File: src/rtl/disp_pkg.sv
// Shared types and constants for the multiplexed 7-segment scan controller.
package disp_pkg;

  localparam logic [0:6] SEG_OFF = 7'b1111111;

  localparam int SEG_A = 0;
  localparam int SEG_B = 1;
  localparam int SEG_C = 2;
  localparam int SEG_D = 3;
  localparam int SEG_E = 4;
  localparam int SEG_F = 5;
  localparam int SEG_G = 6;

  typedef enum logic {
    GAP  = 1'b0,
    SHOW = 1'b1
  } scan_state_e;

endpackage

File: src/rtl/scan_timer.sv
// Dwell counter for the scan FSM: counts up to a runtime-selected terminal value.
module scan_timer #(
  parameter int CNT_W = 2
) (
  input  logic             clock,
  input  logic             reset,
  input  logic             clear,
  input  logic [CNT_W-1:0] last,
  output logic             done
);

  logic [CNT_W-1:0] cnt;

  always_ff @(posedge clock) begin
    if (reset || clear) begin
      cnt <= '0;
    end else begin
      cnt <= cnt + 1'b1;
    end
  end

  assign done = (cnt == last);

endmodule

File: src/rtl/display_scan_ctrl.sv
// Scans a frame of nibbles across common-anode digits through one external hex decoder,
// with an all-off gap before each digit and frame updates only at frame boundaries.
module display_scan_ctrl
  import disp_pkg::*;
#(
  parameter int NUM_DIGITS   = 4,
  parameter int REFRESH_DIV  = 50000,
  parameter int BLANK_CYCLES = 8
) (
  input  logic                    clock,
  input  logic                    reset,
  input  logic                    load_valid,
  output logic                    load_ready,
  input  logic [4*NUM_DIGITS-1:0] load_data,
  input  logic [NUM_DIGITS-1:0]   load_blank,
  output logic [3:0]              nibble_out,
  input  logic [0:6]              seg_in,
  output logic [0:6]              seg_out,
  output logic [NUM_DIGITS-1:0]   digit_n,
  output logic                    frame_tick
);

  localparam int MAX_CNT = (REFRESH_DIV > BLANK_CYCLES) ? REFRESH_DIV : BLANK_CYCLES;
  localparam int CNT_W   = $clog2(MAX_CNT);
  localparam int IDX_W   = (NUM_DIGITS > 1) ? $clog2(NUM_DIGITS) : 1;

  localparam logic [CNT_W-1:0] GAP_LAST  = CNT_W'(BLANK_CYCLES - 1);
  localparam logic [CNT_W-1:0] SHOW_LAST = CNT_W'(REFRESH_DIV - 1);
  localparam logic [IDX_W-1:0] LAST_IDX  = IDX_W'(NUM_DIGITS - 1);

  scan_state_e      state_p0, state_nxt;
  logic [IDX_W-1:0] idx_p0, idx_nxt;
  logic             boundary;
  logic             timer_done;
  logic [CNT_W-1:0] timer_last;

  logic [4*NUM_DIGITS-1:0] active_data, pend_data;
  logic [NUM_DIGITS-1:0]   active_blank, pend_blank;
  logic                    pend_full;
  logic                    accept;

  logic             show_p1;
  logic [IDX_W-1:0] idx_p1;

  assign timer_last = (state_p0 == SHOW) ? SHOW_LAST : GAP_LAST;

  scan_timer #(
    .CNT_W(CNT_W)
  ) u_timer (
    .clock(clock),
    .reset(reset),
    .clear(timer_done),
    .last (timer_last),
    .done (timer_done)
  );

  // Stage 0: scan state, digit index and frame buffers
  always_comb begin
    state_nxt = state_p0;
    idx_nxt   = idx_p0;
    boundary  = 1'b0;
    case (state_p0)
      GAP: begin
        if (timer_done) state_nxt = SHOW;
      end
      SHOW: begin
        if (timer_done) begin
          state_nxt = GAP;
          if (idx_p0 == LAST_IDX) begin
            idx_nxt  = '0;
            boundary = 1'b1;
          end else begin
            idx_nxt = idx_p0 + 1'b1;
          end
        end
      end
      default: state_nxt = GAP;
    endcase
  end

  always_ff @(posedge clock) begin
    if (reset) begin
      state_p0 <= GAP;
      idx_p0   <= '0;
    end else begin
      state_p0 <= state_nxt;
      idx_p0   <= idx_nxt;
    end
  end

  assign load_ready = !pend_full;
  assign accept     = load_valid && !pend_full;

  // A boundary swap and an accept can never coincide: accept needs pend_full low.
  always_ff @(posedge clock) begin
    if (reset) begin
      pend_full    <= 1'b0;
      active_data  <= '0;
      active_blank <= '1;
    end else begin
      if (boundary && pend_full) begin
        active_data  <= pend_data;
        active_blank <= pend_blank;
        pend_full    <= 1'b0;
      end
      if (accept) begin
        pend_full <= 1'b1;
      end
    end
  end

  always_ff @(posedge clock) begin
    if (accept) begin
      pend_data  <= load_data;
      pend_blank <= load_blank;
    end
  end

  // Stage 1: decoder input and lit qualifier
  always_ff @(posedge clock) begin
    if (reset) begin
      nibble_out <= 4'h0;
      show_p1    <= 1'b0;
      frame_tick <= 1'b0;
    end else begin
      nibble_out <= (state_p0 == SHOW) ? active_data[{idx_p0, 2'b00} +: 4] : 4'h0;
      show_p1    <= (state_p0 == SHOW) && !active_blank[idx_p0];
      frame_tick <= boundary;
    end
  end

  always_ff @(posedge clock) begin
    idx_p1 <= idx_p0;
  end

  // Stage 2: pins; segments and anode switch on the same edge
  always_ff @(posedge clock) begin
    if (reset) begin
      seg_out <= SEG_OFF;
      digit_n <= '1;
    end else begin
      seg_out <= show_p1 ? seg_in : SEG_OFF;
      digit_n <= show_p1 ? ~(NUM_DIGITS'(1) << idx_p1) : '1;
    end
  end

endmodule
File: config.mk
export PLATFORM = ihp-sg13g2
export DESIGN_NAME = display_scan_ctrl
export DESIGN_NICKNAME = d
export VERILOG_FILES = /design/src/rtl/disp_pkg.sv /design/src/rtl/scan_timer.sv /design/src/rtl/display_scan_ctrl.sv
export SDC_FILE = /design/constraint.sdc
export NUM_CORES = 1
export LEC_CHECK = 0
export ABC_AREA = 0
export BUFFER_PORTS_ARGS = -buffer_cell sg13g2_buf_4
export CAP_MARGIN = 30
export CORE_MARGIN = 24
export CORE_UTILIZATION = 55
export CTS_BUF_LIST = sg13g2_buf_4 sg13g2_buf_8
export CTS_CLUSTER_SIZE = 5
export DETAILED_ROUTE_END_ITERATION = 12
export GPL_TIMING_DRIVEN = 0
export PLACE_DENSITY = 0.81
export SYNTH_ARGS = -nofsm -noshare
export SYNTH_HDL_FRONTEND = slang
export SYNTH_HIERARCHICAL = 1
export SYNTH_SLANG_ARGS = --single-unit
File: constraint.sdc
create_clock -name clock -period 2.35 [get_ports clock]
set_input_delay 0.47 -clock clock [delete_from_list [all_inputs] [get_ports clock]]
set_output_delay 0.47 -clock clock [all_outputs]
set_load 0.05 [all_outputs]
File: ihp-sg13g2_excerpts/config.mk
# Excerpt of ihp-sg13g2/config.mk
# The design's config.mk overrides what is set with ?=.
export DONT_USE_CELLS += \
sg13g2_lgcp_1 \
sg13g2_sighold \
sg13g2_slgcp_1 \
sg13g2_dfrbp_2
export MIN_ROUTING_LAYER    ?= Metal2
export MAX_ROUTING_LAYER    ?= Metal5
File: ihp-sg13g2_excerpts/tech.lef
# Excerpt of ihp-sg13g2/lef/sg13g2_tech.lef
LAYER Metal1
  TYPE ROUTING ;
  DIRECTION HORIZONTAL ;
  PITCH 0.42 ;
  WIDTH 0.16 ;
END Metal1
LAYER Metal2
  TYPE ROUTING ;
  DIRECTION VERTICAL ;
  PITCH 0.48 ;
  WIDTH 0.20 ;
END Metal2
LAYER Metal3
  TYPE ROUTING ;
  DIRECTION HORIZONTAL ;
  PITCH 0.42 ;
  WIDTH 0.20 ;
END Metal3
LAYER Metal4
  TYPE ROUTING ;
  DIRECTION VERTICAL ;
  PITCH 0.48 ;
  WIDTH 0.20 ;
END Metal4
LAYER Metal5
  TYPE ROUTING ;
  DIRECTION HORIZONTAL ;
  PITCH 0.42 ;
  WIDTH 0.20 ;
END Metal5
# Excerpt of ihp-sg13g2/lef/sg13g2_stdcell.lef
SITE CoreSite
  CLASS CORE ;
  SIZE 0.48 BY 3.78 ;
END CoreSite
File: ihp-sg13g2_excerpts/setRC.tcl
# Excerpt of ihp-sg13g2/setRC.tcl
# Resistance in kohm and capacitance in pF, per um of wire. Final timing uses extracted values instead.
set_layer_rc -layer Metal2 -resistance 2.53519E-03 -capacitance 1.69121E-04
set_layer_rc -layer Metal3 -resistance 1.54329E-03 -capacitance 1.82832E-04
set_layer_rc -layer Metal4 -resistance 6.31424E-04 -capacitance 1.66454E-04
set_layer_rc -layer Metal5 -resistance 6.84051E-04 -capacitance 8.57431E-05
set_wire_rc -signal -resistance 2.07259E-03 -capacitance 1.73072E-04
set_wire_rc -clock -resistance 2.48603E-03 -capacitance 1.44812E-04
File: ihp-sg13g2_excerpts/cells.lib
/* Excerpt of the cell library that the flow read, with its values unchanged. Cells: for some kinds
   of gate, the type with the most total area after synthesis of the first run. Some cells of the
   worst setup path after layout of the first run are included. Some of that path's arcs have their
   delay table, with only the index points near the path's slews and loads. Where several tables fit
   an arc's edges, the slowest sets its delay; tables that set no delay on this path are left out.
   Other cells, attributes and tables are omitted. */
/* ihp-sg13g2/lib/sg13g2_stdcell_typ_1p20V_25C.lib */
library (sg13g2_stdcell_typ_1p20V_25C) {
  delay_model : table_lookup;
  capacitive_load_unit (1,pf);
  leakage_power_unit : "1pW";
  time_unit : "1ns";
  voltage_unit : "1V";
  nom_temperature : 25;
  nom_voltage : 1.2;
  operating_conditions (sg13g2_stdcell_typ_1p20V_25C) {
    process : 1;
    temperature : 25;
    voltage : 1.2;
  }
  lu_table_template (TIMING_DELAY_7x7ds1) {
    variable_1 : input_net_transition;
    variable_2 : total_output_net_capacitance;
  }
  cell (sg13g2_buf_1) {
    area : 7.2576;
    pin (X) {
      direction : "output";
      function : "A";
      timing () {
        related_pin : "A";
        timing_sense : positive_unate;
        timing_type : combinational;
        cell_rise (TIMING_DELAY_7x7ds1) {
          index_1 ("0.0186, 0.0966");
          index_2 ("0.039, 0.0648, 0.108");
          values ( \
            "0.158891, 0.230819, 0.350969", \
            "0.192875, 0.26469, 0.385024" \
          );
        }
      }
    }
    pin (A) {
      direction : "input";
      capacitance : 0.00226339;
    }
  }
  cell (sg13g2_dfrbpq_1) {
    area : 48.9888;
    cell_leakage_power : 510.516;
    pin (Q) {
      direction : "output";
      function : "IQ";
      timing () {
        related_pin : "CLK";
        timing_sense : non_unate;
        timing_type : rising_edge;
        cell_rise (TIMING_DELAY_7x7ds1) {
          index_1 ("0.0186, 0.0966");
          index_2 ("0.001, 0.0234, 0.039");
          values ( \
            "0.156312, 0.221556, 0.264872", \
            "0.193883, 0.259702, 0.303134" \
          );
        }
      }
    }
    pin (CLK) {
      direction : "input";
      capacitance : 0.00276968;
    }
    pin (D) {
      direction : "input";
      capacitance : 0.00141962;
    }
    pin (RESET_B) {
      direction : "input";
      capacitance : 0.00508666;
    }
    ff (IQ,IQN) {
      clear : "RESET_B'";
      clocked_on : "CLK";
      next_state : "D";
    }
  }
  cell (sg13g2_mux2_1) {
    area : 18.144;
    cell_leakage_power : 246.339;
    pin (X) {
      direction : "output";
      function : "(!S*A0)+(S*A1)";
      timing () {
        related_pin : "S";
        timing_sense : negative_unate;
        timing_type : combinational;
        when : "(A0 * !A1)";
        cell_fall (TIMING_DELAY_7x7ds1) {
          index_1 ("0.174, 0.3294");
          index_2 ("0.001, 0.0234");
          values ( \
            "0.193266, 0.259153", \
            "0.223782, 0.289763" \
          );
        }
      }
    }
    pin (A0) {
      direction : "input";
      capacitance : 0.00278055;
    }
    pin (A1) {
      direction : "input";
      capacitance : 0.00288461;
    }
    pin (S) {
      direction : "input";
      capacitance : 0.00505031;
    }
  }
  cell (sg13g2_nand3_1) {
    area : 9.072;
    pin (Y) {
      direction : "output";
      function : "!(A*B*C)";
      timing () {
        related_pin : "C";
        timing_sense : negative_unate;
        timing_type : combinational;
        cell_fall (TIMING_DELAY_7x7ds1) {
          index_1 ("0.174, 0.3294, 0.6408");
          index_2 ("0.001, 0.0234");
          values ( \
            "0.099889, 0.250183", \
            "0.123249, 0.295429", \
            "0.153729, 0.37037" \
          );
        }
      }
    }
    pin (A) {
      direction : "input";
      capacitance : 0.00287977;
    }
    pin (B) {
      direction : "input";
      capacitance : 0.00300949;
    }
    pin (C) {
      direction : "input";
      capacitance : 0.00297917;
    }
  }
  cell (sg13g2_nor4_2) {
    area : 21.7728;
    pin (Y) {
      direction : "output";
      function : "!(A+B+C+D)";
      timing () {
        related_pin : "B";
        timing_sense : negative_unate;
        timing_type : combinational;
        cell_rise (TIMING_DELAY_7x7ds1) {
          index_1 ("0.0186, 0.0966, 0.174");
          index_2 ("0.001, 0.0468");
          values ( \
            "0.106402, 0.381209", \
            "0.131772, 0.407908", \
            "0.148284, 0.429142" \
          );
        }
      }
    }
    pin (A) {
      direction : "input";
      capacitance : 0.00575888;
    }
    pin (B) {
      direction : "input";
      capacitance : 0.00571716;
    }
    pin (C) {
      direction : "input";
      capacitance : 0.00567206;
    }
    pin (D) {
      direction : "input";
      capacitance : 0.00553397;
    }
  }
  cell (sg13g2_xnor2_1) {
    area : 14.5152;
    cell_leakage_power : 194.767;
    pin (Y) {
      direction : "output";
      function : "!(A^B)";
      timing () {
        related_pin : "B";
        timing_sense : positive_unate;
        timing_type : combinational;
        when : "A";
        cell_rise (TIMING_DELAY_7x7ds1) {
          index_1 ("0.174, 0.3294");
          index_2 ("0.001, 0.0234");
          values ( \
            "0.121679, 0.190904", \
            "0.151833, 0.223555" \
          );
        }
      }
    }
    pin (A) {
      direction : "input";
      capacitance : 0.00562179;
    }
    pin (B) {
      direction : "input";
      capacitance : 0.00508831;
    }
  }
}
# After elaboration in Yosys (flattened, before gate mapping)
# Index checks and enable logic that the tools add are counted.
# op_classes
eq_ne	2
order_cmp	1
mux	12
n_shift	2
n_reduce_logical	10
n_addsub	2
bitwise_logic	3
# ops
op	count
16-bit by 1-bit adder with 16-bit output, second input constant	1
16-bit == test	1
16-bit two-way mux	1
16-bit by 5-bit variable part select with 4-bit output	1
1-bit two-way mux	8
4-bit NOT	1
2-bit OR reduction	2
1-bit by 2-bit left shift with 4-bit output, first input constant	1
1-bit logical AND	3
2-bit by 3-bit less-than comparator with 1-bit output, second input constant	1
2-bit by 1-bit adder with 2-bit output, second input constant	1
1-bit binary-select mux with 2-bit select	1
2-bit == test, second input constant	1
1-bit logical NOT	2
2-bit two-way mux	1
1-bit NOT	2
1-bit case mux with 2 select lines	1
2-bit AND reduction	1
2-bit nonzero test	1
1-bit logical OR	1
# word_totals
ff_bits	79
in_bits	30
out_inout_bits	17

# Longest topological paths before layout
# Gate-level depths: netlist of the first run.
# logic_depth
word_depth	7
ltp_mapped	7
mapped_depth_nobuf	6

# Hierarchy
# The synthesis of the first run kept the hierarchy.
# by_module_without_submodules
mod	area_per_inst_um2	cells_per_inst	instances
display_scan_ctrl	4859.0	196	1
scan_timer	1692.8	100	1

# Worst setup path before layout of the first run
# No wires, ideal clock.
# synth_path
path_kind	reg-to-reg
start	reg state_p0
end	reg active_data[0]
arrival_time_ns	1.492
required_time_ns	2.228
stages_incl_launch_ff	8
n_path_buf	1
slack_ns	0.736
cell_sequence	dfrbpq_1 > xnor2_1 > nand4_1 > nor4_1 > nand3_1 > nor3_2 > buf_8 > mux2_1
# synth_between
elab_chain_len	5
# synth_rtl
item	line	source
start, declared	display_scan_ctrl.sv:31	scan_state_e state_p0, state_nxt;
start signal, assigned	display_scan_ctrl.sv:86	state_p0 <= state_nxt;
16-bit two-way mux	display_scan_ctrl.sv:45	assign timer_last = (state_p0 == SHOW) ? SHOW_LAST : GAP_LAST;
16-bit == test	scan_timer.sv:22	assign done = (cnt == last);
named net timer_done	display_scan_ctrl.sv:34	logic timer_done;
1-bit two-way mux	display_scan_ctrl.sv:67	if (timer_done) begin
1-bit two-way mux	display_scan_ctrl.sv:62	case (state_p0)
1-bit logical AND	display_scan_ctrl.sv:101	if (boundary && pend_full) begin
end signal, assigned	display_scan_ctrl.sv:102	active_data <= pend_data;
end, declared	display_scan_ctrl.sv:37	logic [4*NUM_DIGITS-1:0] active_data, pend_data;
# The timed path passes the listed nets, and every way through them passes these cells.
# A chain may end at the register's enable or synchronous reset.

# Worst setup path in the final report of the first run
# layout_path
start	reg state_p0
end	reg active_data[7]
# The elaborated chain is that of the path after synthesis.

# Use of the excerpt's cells after synthesis of the first run
# synth_cell_usage
cell	count	total_area_um2
dfrbpq_1	79	3870.1
mux2_1	39	707.6
xnor2_1	30	435.5
buf_1	8	58.1
nand3_1	5	45.4
types not in the excerpt (25)	135	1435.2
all cells	296	6551.8

# Cell delays on the worst setup path of the routed design of the first run
# Loads are pin plus wire capacitance. Wire resistance can move a delay away from a plain table lookup.
# layout_path_start
path_kind	reg-to-reg
launch_clk_at_ns	0.3300
# layout_path_arcs
cell	pins	edge_in_out	input_wire_delay_ns	in_slew_ns	fanout	output_load_pF	cell_delay_ns	t_out_ns
dfrbpq_1	CLK to Q	rise to rise	0.0000	0.0323	3	0.0220	0.2238	0.5537
buf_1	A to X	rise to rise	0.0001	0.0962	8	0.0534	0.2322	0.7860
xnor2_1	B to Y	rise to rise	0.0006	0.2216	1	0.0046	0.1421	0.9287
nand4_1	D to Y	rise to fall	0.0000	0.0984	1	0.0062	0.1517	1.0805
nor4_2	B to Y	fall to rise	0.0000	0.1127	4	0.0214	0.2585	1.3390
nand3_1	C to Y	rise to fall	0.0005	0.2364	3	0.0155	0.2119	1.5514
nor3_2	C to Y	fall to rise	0.0001	0.1674	3	0.0286	0.2198	1.7713
buf_8	A to X	rise to rise	0.0005	0.2196	3	0.0196	0.1364	1.9082
buf_1	A to X	rise to rise	0.0002	0.0326	8	0.0604	0.2241	2.1325
mux2_1	S to X	rise to fall	0.0007	0.2498	1	0.0051	0.2202	2.3533
# layout_path_end
arrival_time_ns	2.3534
required_time_ns	2.5636
slack_ns	0.2102

==> key figures, run 1 <==
Die
  – Tap cell instance count: 0
  – Core area: 11500 um^2
  – Die Y: 157 um
  – IO Pins: 47
  – Rows: 28
  – Initial Util: 56.8%
  – Die X: roughly 160 um
  – Die Area: approximately 25000 um^2

Yosys
  – Synthesized flop and latch total: slightly below 80
  – Top_reg_cell synth: dfrbpq_1
  – Post-synth cell types: 30
  – Post-Syn Area: 6550 um^2
  – Sequential cell area fraction in the yosys report: 59.1%
  – Top area cells in the synthesized netlist: dfrbpq_1 59%, mux2_1 11%, xnor2_1 6.6%, nor2b_1 5.1%, mux4_1 2.9%
  – Synthesized area per cell: approximately 22 um^2
  – Dominant cell type by area after synthesis: dfrbpq_1
  – Top post-synthesis cells by count: 79 x dfrbpq_1, 39 x mux2_1, 37 x nor2b_1
  – Synthesis Warnings: 4
  – Count leader, synth: dfrbpq_1
  – Proportion of netlist area held by the largest area contributor: between 50% and 60%
  – Cells after Synth: 296

Critical path
  – Worst endpoint required time: 2.56 ns
  – Critical path's largest stage delay: 0.26 ns
  – Critical path class: reg -> reg
  – Crit path DAT: 2.35 ns
  – Critical-path cell list: buf_1 > xnor2_1 > nand4_1 > nor4_2 > nand3_1 > nor3_2 > buf_8 > buf_1 > mux2_1
  – CP Capture Type: flop
  – Slowest cell on the critical path: nor4_2
  – Critical path's most frequent cell: buf_1
  – Delay-heaviest family, CP: simple AND/OR/NAND/NOR gates
  – Worst setup SP type: flop
  – Worst-path fanout max: 8
  – CP Buf/Inv Count: 3

Final layout
  – Reg area: 3870 um^2
  – Fin nets: 490
  – N_diodes: 0
  – Fillers: just over 500
  – Final Util: 72.4%
  – Multi-input logic area: between 2000 and 2500 um^2
  – P&R area growth vs syn: 27.4%
  – Proportion of layout cells with a drive suffix above 1: 16.3%

Power and ir drop
  – Clock share of power: 29.6%
  – PwrDens: 340 nW/um^2
  – Overall power: 2840 uW
  – Sw Ratio: 14.1%
  – P_sw: 402 uW
  – Combinational power share: 5.0%
  – Worst ir drop on vdd: 3320 uV
  – Flop pwr share: 65.5%
  – Int Power: 2440 uW
  – Leakage power total: 0.253 uW

Place
  – DP HPWL: a little under 8000 um
  – Port bufs: 46
  – Routability Congestion: around 0.48

Clock network
  – TritonCTS clock tree: done
  – Clk buf depth: 2
  – Root buffer cell: buf_4
  – Clock Pin Slew Worst Setup and Hold Paths: 0.03 ns
  – CTS Sinks: 79
  – CTS H-tree depth: 4
  – CTS Buf Count: 17
  – Worst-Skew Late Latency: 0.33 ns

Status
  – Status: finished, violations left
  – Failing checks: max-fanout violations

Flow run
  – Max cap viols: 0

Drt
  – Vias per inst: 4.85
  – Residual DRC: 0
  – Detail Route Antenna Nets: 0
  – Initial DRC count: 94
  – Drt pass-1 iters: 4
  – Vias: 2226
  – Wire per inst: 21.4 um
  – Routed WL: 9820 um

Min path
  – Hold Path Class: reg -> reg

Global routing
  – Tot GR Track Use: 5.86%
  – Largest net degree at the start of global routing: 17
  – Vias in the first global route: 2393
  – First-pass GRT wire length: around 16000 um
  – Initial antenna violation count: 0
  – Global route total overflow: 0

Timing
  – RSZ-0062 raised after global routing: no
  – Fin crit share: between 90% and 100%
  – Worst-margin pin slew: 0.255 ns
  – Final hold vios: 0
  – Final Critical Period: 2.14 ns
  – Fin. max-slew vios: 0
  – Skew final: 0.00399 ns
  – Final setup fails: 0
  – Max-fanout violation count: 1
  – Rel. slew slack: about nine tenths
  – Fmax: 0.467 GHz
  – Hold_ws: 0.209 ns
  – Setup TNS: 0 ns
## state kept, by name, indices dropped and copies added, names as in the netlist
signal and count:
active_data 16, pend_data 16, u_timer/cnt 16, seg_out 7, active_blank 4, digit_n 4
nibble_out 4, pend_blank 4, idx_p0 2, idx_p1 2, frame_tick 1, pend_full 1
show_p1 1, state_p0 1
## final cells by class
type,instances,share of cell area [%]
tie cells,89,7.74
repair buffers,59,9.13
inverters,7,0.457
plain buffers,16,2.48
multi-input cells,191,29.1
clock inverters,1,0.0652
flip-flops and latches,79,46.4
clock buffers,17,4.70
## through the flow
step,area (um^2),instances,setup WS [ns]
3_3_place_gp,7840,428,0.467
6_report,8350,459,0.210
3_5_place_dp,7940,441,0.0581
5_1_grt,8350,459,0.0634
4_1_cts,8340,459,0.0390
2_1_floorplan,7180,382,0.736
## power by group through the flow
stage	registers [uW]	clock network [uW]	logic [uW]
5_1_grt	1870	917	157
6_report	1860	840	141
3_5_place_dp	1880	0	138
2_1_floorplan	1870	0	95.2
4_1_cts	1860	866	139
3_3_place_gp	1880	0	131
## repair_timing
item | CTS | global route
endpoints found under the hold margin | 0 | 0
setup buffers | 0 | 0
gates resized for setup | 0 | 1
hold buffers | 0 | 0
endpoints found under the setup margin | 0 | 16
## cells in the final DEF (no fill, tap or decap), types with 3 or more instances in the layout
cell and instances:
tiehi 82, dfrbpq_1 79, nor4_1 4, buf_8 18
mux2_1 39, nor2_1 20, nand4_1 7, or2_1 10
nand2_1 5, xnor2_1 30, inv_1 8, and2_1 4
nor2b_1 37, tielo 7, nor3_1 6, nand3_1 5
buf_2 3, nand2b_1 8, buf_4 49, xor2_1 3
mux4_1 5, buf_1 21
## cells by family after synthesis
logic type                synth area share (%)
and+or+nand+nor                           15.3
muxes                                     14.0
DFF                                       59.1
buffers and inverters                     3.74
AOI/OAI and AO/OA                        0.277
xor gates and xnor gates                  7.31
other                                    0.332
## routing by layer
| layer | global-route usage, % | vias up | wire length (um) |
|---|---|---|---|
| Metal1 | - | 1290 | - |
| Metal4 | 0 | 0 | 223 |
| Metal5 | 0 | - | 0 |
| Metal2 | 15.7 | 899 | 5730 |
| Metal3 | 8.58 | 37 | 3860 |
## worst paths after layout
check | slack (ns) | endpoint | start | cells after the start
worst max-delay path | 0.21 | active_data[7]$_SDFFE_PP0P_ | state_p0$_SDFF_PP0_ | 9
worst max register to register | 0.21 | active_data[7]$_SDFFE_PP0P_ | state_p0$_SDFF_PP0_ | 9
worst min register to register | 0.21 | idx_p1[1]$_DFF_P_ | idx_p0[1]$_SDFFE_PP0P_ | 0
worst min-delay path | 0.21 | idx_p1[1]$_DFF_P_ | idx_p0[1]$_SDFFE_PP0P_ | 0
Note: power is estimated with default switching activity, not from simulation.
==> inputs of run 2 (changes only) <==
PLACE_DENSITY = default   (was 0.81)
PLACE_DENSITY_LB_ADDON = 0.25   (was default)
==> run 2 against run 1 <==
Cell count increased by 0.22%; critical path depth rose by 1; largest power group unchanged; global-route usage is essentially flat; the flow still finishes with violations (max-fanout violations); via count up 1.6%; design area increased by 0.28%; power barely moved; clock skew about the same; maximum frequency is 1.3% lower; highest routed layer unchanged; non-clock buffer count grew 1.
==> key figures, run 2 (synthesis gave the netlist of run 1 again) <==
Clock network
  – CTS Sinks: 79
  – Clk buf depth: 2
  – Root buffer cell: buf_4
  – Hold_buf cts: 0
  – CTS Buf Count: 17
  – TritonCTS clock tree: done
  – Clock Pin Slew Worst Setup and Hold Paths: 0.03 ns
  – CTS H-tree depth: 4
  – Worst-Skew Late Latency: ~0.33 ns

Status
  – Status: finished, violations left
  – Failing checks: max-fanout violations

Final layout
  – Fillers: 493
  – P&R area growth vs syn: 27.7%
  – Most frequent cells in the layout: 82 x tiehi, 79 x dfrbpq_1, 49 x buf_4, 39 x mux2_1, 37 x nor2b_1
  – Fin nets: 491
  – N_diodes: 0
  – Commonest non-fill, non-tap cell in the layout: tiehi
  – Proportion of layout cells with a drive suffix above 1: between 10% and 20%
  – Largest registers: active_data (16), pend_data (16), u_timer/cnt (16)

Die
  – Die X: roughly 160 um
  – Core area: ~12000 um^2
  – Rows: 28
  – Initial Util: 56.8%
  – Die Y: 157 um
  – IO Pins: 47
  – Die Area: 24700 um^2
  – Tap cell instance count: 0

Drt
  – Routed WL: 9970 um
  – Residual DRC: 0
  – Initial DRC count: 96
  – Vias per inst: 4.92
  – Vias: 2262
  – Wire per inst: 21.7 um
  – Drt pass-1 iters: 4
  – Detail Route Antenna Nets: 0

Timing
  – Fin crit share: 92.3%
  – Final Critical Period: 2.17 ns
  – Fmax: 0.461 GHz
  – Skew final: approximately 0.0042 ns
  – RSZ-0062 raised after global routing: no
  – Final setup fails: 0
  – Max-fanout violation count: 1
  – Setup TNS: 0 ns
  – Worst-margin pin slew: 0.260 ns
  – Rel. slew slack: approximately 90%
  – Final worst slack: 0.182 ns
  – Fin. max-slew vios: 0
  – Final hold vios: 0

Critical path
  – CP Capture Type: flop
  – Worst endpoint required time: 2.56 ns
  – Worst-path fanout max: 8
  – Crit path DAT: about 2.4 ns
  – Critical path class: reg -> reg
  – Worst setup SP type: flop

Global routing
  – First-pass GRT wire length: between 15000 and 20000 um
  – Initial antenna violation count: 0
  – Largest net degree at the start of global routing: 17
  – Tot GR Track Use: 5.88%
  – Global route total overflow: 0
  – Vias in the first global route: approximately 2400

Power and ir drop
  – PwrDens: 340 nW/um^2
  – Worst ir drop on vdd: about 2500 uV
  – Leakage power total: about 0.26 uW

Place
  – Port bufs: 46
  – DP HPWL: between 7000 and 8000 um
  – Place WS: between 0.08 and 0.09 ns
  – Routability Congestion: 0.485

Flow run
  – Max cap viols: 0

Min path
  – Hold Path Class: reg -> reg
## run 2: area by class of cell
| type | count | area [um^2] | share of cell area (%) |
|---|---|---|---|
| clock inverters | 1 | 5.44 | 0.0650 |
| inverters | 7 | 38.1 | 0.455 |
| multi-input cells | 191 | 2430 | 29.0 |
| clock buffers | 17 | 392 | 4.68 |
| repair buffers | 60 | 786 | 9.39 |
| tie cells | 89 | 646 | 7.72 |
| flip-flops and latches | 79 | 3870 | 46.2 |
| plain buffers | 16 | 207 | 2.47 |
## run 2: path summary, 6_finish.rpt
check | from | to | slack [ns] | depth (start not counted)
hold reg to reg | idx_p0[1]$_SDFFE_PP0P_ | idx_p1[1]$_DFF_P_ | 0.21 | 0
setup / recovery | state_p0$_SDFF_PP0_ | active_blank[0]$_SDFFE_PP1P_ | 0.18 | 10
setup reg to reg | state_p0$_SDFF_PP0_ | active_blank[0]$_SDFFE_PP1P_ | 0.18 | 10
hold / removal | idx_p0[1]$_SDFFE_PP0P_ | idx_p1[1]$_DFF_P_ | 0.21 | 0
## run 2: worst max-delay path, cell delays in order, from the launching register on
cell      delay, ns
dfrbpq_1       0.21
buf_1          0.22
xnor2_1        0.15
nand4_1        0.18
nor4_2         0.27
nand3_1        0.24
nor3_2         0.15
buf_8          0.11
buf_8          0.07
buf_1          0.23
mux2_1         0.22
## run 2: repair_timing
item / 4_1_cts / 5_1_grt
setup buffers: 0 / 1
resized for setup: 0 / 1
setup endpoints to repair: 0 / 16
## run 2: through the flow
stage          cell area (um^2)  util (%)  hold slack [ns]  power [uW]  std cells
2_1_floorplan              7180         -            0.192        1960        382
3_3_place_gp               7840      68.0            0.196        2010        428
3_5_place_dp               7940      68.8            0.198        2020        441
4_1_cts                    8340      72.3            0.208        2860        459
5_1_grt                    8370      72.6            0.206        2940        460
6_report                   8370      72.6            0.207        2840        460
## run 2: where the power goes
part,switching [uW],internal (uW)
clock,326,513
sequential,20.1,1840
combinational,57.2,85.0
total,403,2440
## run 2: layer usage
metal	share of wire (%)	vias to the layer above	GRT usage [%]	wire, um
Metal5	0	-	0	0
Metal1	-	1299	-	-
Metal3	39	20	8.68	3890
Metal4	0.96	0	0	96
Metal2	60	943	15.6	5980
==> inputs of run 3 (changes only) <==
clock period = 2.54 ns   (was 2.35 ns; I/O delays follow)
==> run 3 against run 2 <==
The run still ends with max-fanout violations unresolved; clock skew decreased by 0.00060 ns; maximum frequency decreased by 7.0%; flip-flop and latch count unchanged; utilization decreased by 0.30 points; global-route usage unchanged; design area decreased by 0.41%; sequential share of layout area increased by 0.19 points; cell count decreased by 0.22%; non-clock buffer count decreased by 1; clock power decreased by 7.7%; critical path type unchanged; highest routed layer unchanged.
==> key figures, run 3 (synthesis gave the netlist of run 1 again) <==
Status
  – Status: finished, violations left
  – Failing checks: max-fanout violations

Die
  – IO Pins: 47
  – Initial Util: 56.8%
  – Die Y: 157 um
  – Die X: ~160 um
  – Tap cell instance count: 0
  – Core area: 11500 um^2
  – Die Area: 24700 um^2
  – Rows: 28

Power and ir drop
  – PwrDens: 315 nW/um^2
  – Clock share of power: 29.5%
  – Combinational power share: 5.0%
  – Leakage power total: 0.256 uW
  – Flop pwr share: approximately 66%
  – P_sw: 371 uW
  – Worst ir drop on vdd: 2310 uV
  – Int Power: approximately 2300 uW
  – Sw Ratio: 14.1%

Critical path
  – Critical path class: reg -> reg
  – Crit path DAT: 2.54 ns
  – CP Capture Type: flop
  – Worst setup SP type: flop
  – Worst endpoint required time: ~2.8 ns
  – Worst-path fanout max: 8

Timing
  – RSZ-0062 raised after global routing: no
  – Skew final: 0.00356 ns
  – Final Critical Period: between 2 and 2.5 ns
  – Final hold vios: 0
  – Worst-margin pin slew: about 0.41 ns
  – Fin crit share: 91.8%
  – Max-fanout violation count: 1
  – Final setup fails: 0
  – Fmax: 0.429 GHz
  – Setup TNS: 0 ns
  – Fin. max-slew vios: 0
  – Rel. slew slack: 83.6%

Drt
  – Routed WL: 9910 um
  – Drt pass-1 iters: 4
  – Metal3 Wirelength: 3900 um
  – Initial DRC count: 79
  – Residual DRC: 0
  – WL Metal4: 164 um
  – Top Layer Used: Metal4
  – Detail Route Antenna Nets: 0
  – Vias: ~2300
  – Metal2 WL: between 5000 and 6000 um
  – Vias per inst: 4.92
  – Wire per inst: 21.6 um

Final layout
  – N_diodes: 0
  – Non-Filler Instances: 459
  – Proportion of layout cells with a drive suffix above 1: 16.1%
  – Fillers: 500
  – Most frequent cells in the layout: 82 x tiehi, 79 x dfrbpq_1, 49 x buf_4, 39 x mux2_1, 37 x nor2b_1
  – Largest registers: active_data (16), pend_data (16), u_timer/cnt (16)
  – Commonest non-fill, non-tap cell in the layout: tiehi
  – Fin nets: 490
  – P&R area growth vs syn: 27.2%

Place
  – DP Cell Count: 441
  – Routability Congestion: 0.485
  – Port bufs: 46
  – DP HPWL: 7930 um

Clock network
  – CTS Sinks: 79
  – Setup bufs post-CTS: 0
  – Worst-Skew Late Latency: roughly 0.33 ns
  – Hold_buf cts: 0
  – Root buffer cell: buf_4
  – Clock Pin Slew Worst Setup and Hold Paths: 0.03 ns
  – CTS H-tree depth: 4
  – Post-CTS sizing: 0
  – Clk buf depth: 2
  – TritonCTS clock tree: done
  – CTS Buf Count: 17

Global routing
  – First-pass GRT wire length: 15700 um
  – Initial antenna violation count: 0
  – Global route total overflow: 0
  – Vias in the first global route: 2414
  – Largest net degree at the start of global routing: 17
  – Tot GR Track Use: 5.88%

Flow run
  – Max cap viols: 0

Min path
  – Hold Path Class: reg -> reg
[run 3: worst max-delay path, cell delays in order, from the launching register on]
cell and delay, ns:
dfrbpq_1 0.21, buf_1 0.23, xnor2_1 0.15, nand4_1 0.16
nor4_1 0.39, nand3_1 0.25, nor3_2 0.25, buf_8 0.14
buf_1 0.22, mux2_1 0.22
[run 3: final timing paths]
kind | slack, ns | from | end | cells past startpoint
setup reg to reg | 0.21 | state_p0$_SDFF_PP0_ | active_blank[0]$_SDFFE_PP1P_ | 9
hold / removal | 0.21 | idx_p0[1]$_SDFFE_PP0P_ | idx_p1[1]$_DFF_P_ | 0
setup / recovery | 0.21 | state_p0$_SDFF_PP0_ | active_blank[0]$_SDFFE_PP1P_ | 9
hold reg to reg | 0.21 | idx_p0[1]$_SDFFE_PP0P_ | idx_p1[1]$_DFF_P_ | 0
[run 3: final cells by class]
class	count	area (um^2)	area share, %
clock inverter	1	5.44	0.0653
multi-input combinational	191	2410	29.0
sequential	79	3870	46.4
buffer	16	207	2.48
timing repair buffer	59	762	9.14
tie	89	646	7.75
inverter	7	38.1	0.457
clock buffer	17	392	4.70
[run 3: power groups by stage]
stage	clock (uW)	sequential [uW]	combinational [uW]
3_3_place_gp	0	1740	122
5_1_grt	849	1730	144
4_1_cts	797	1720	130
2_1_floorplan	0	1730	88.1
3_5_place_dp	0	1740	129
6_report	775	1720	131
[run 3: metrics by stage]
step	hold slack, ns	instance area [um^2]	utilization (%)	power, uW	worst slack (ns)
finish	0.206	8340	72.3	2630	0.209
global route	0.206	8340	72.3	2720	0.0160
CTS	0.208	8340	72.3	2650	0.219
detailed placement	0.198	7940	68.8	1870	0.275
global placement	0.196	7840	68.0	1860	0.640
floorplan	0.192	7180	-	1820	0.926
[run 3: routing by layer]
layer	GRT usage, %	up-vias
Metal1	-	1297
Metal2	15.6	939
Metal3	8.68	24
Metal4	0	0
Metal5	0	-
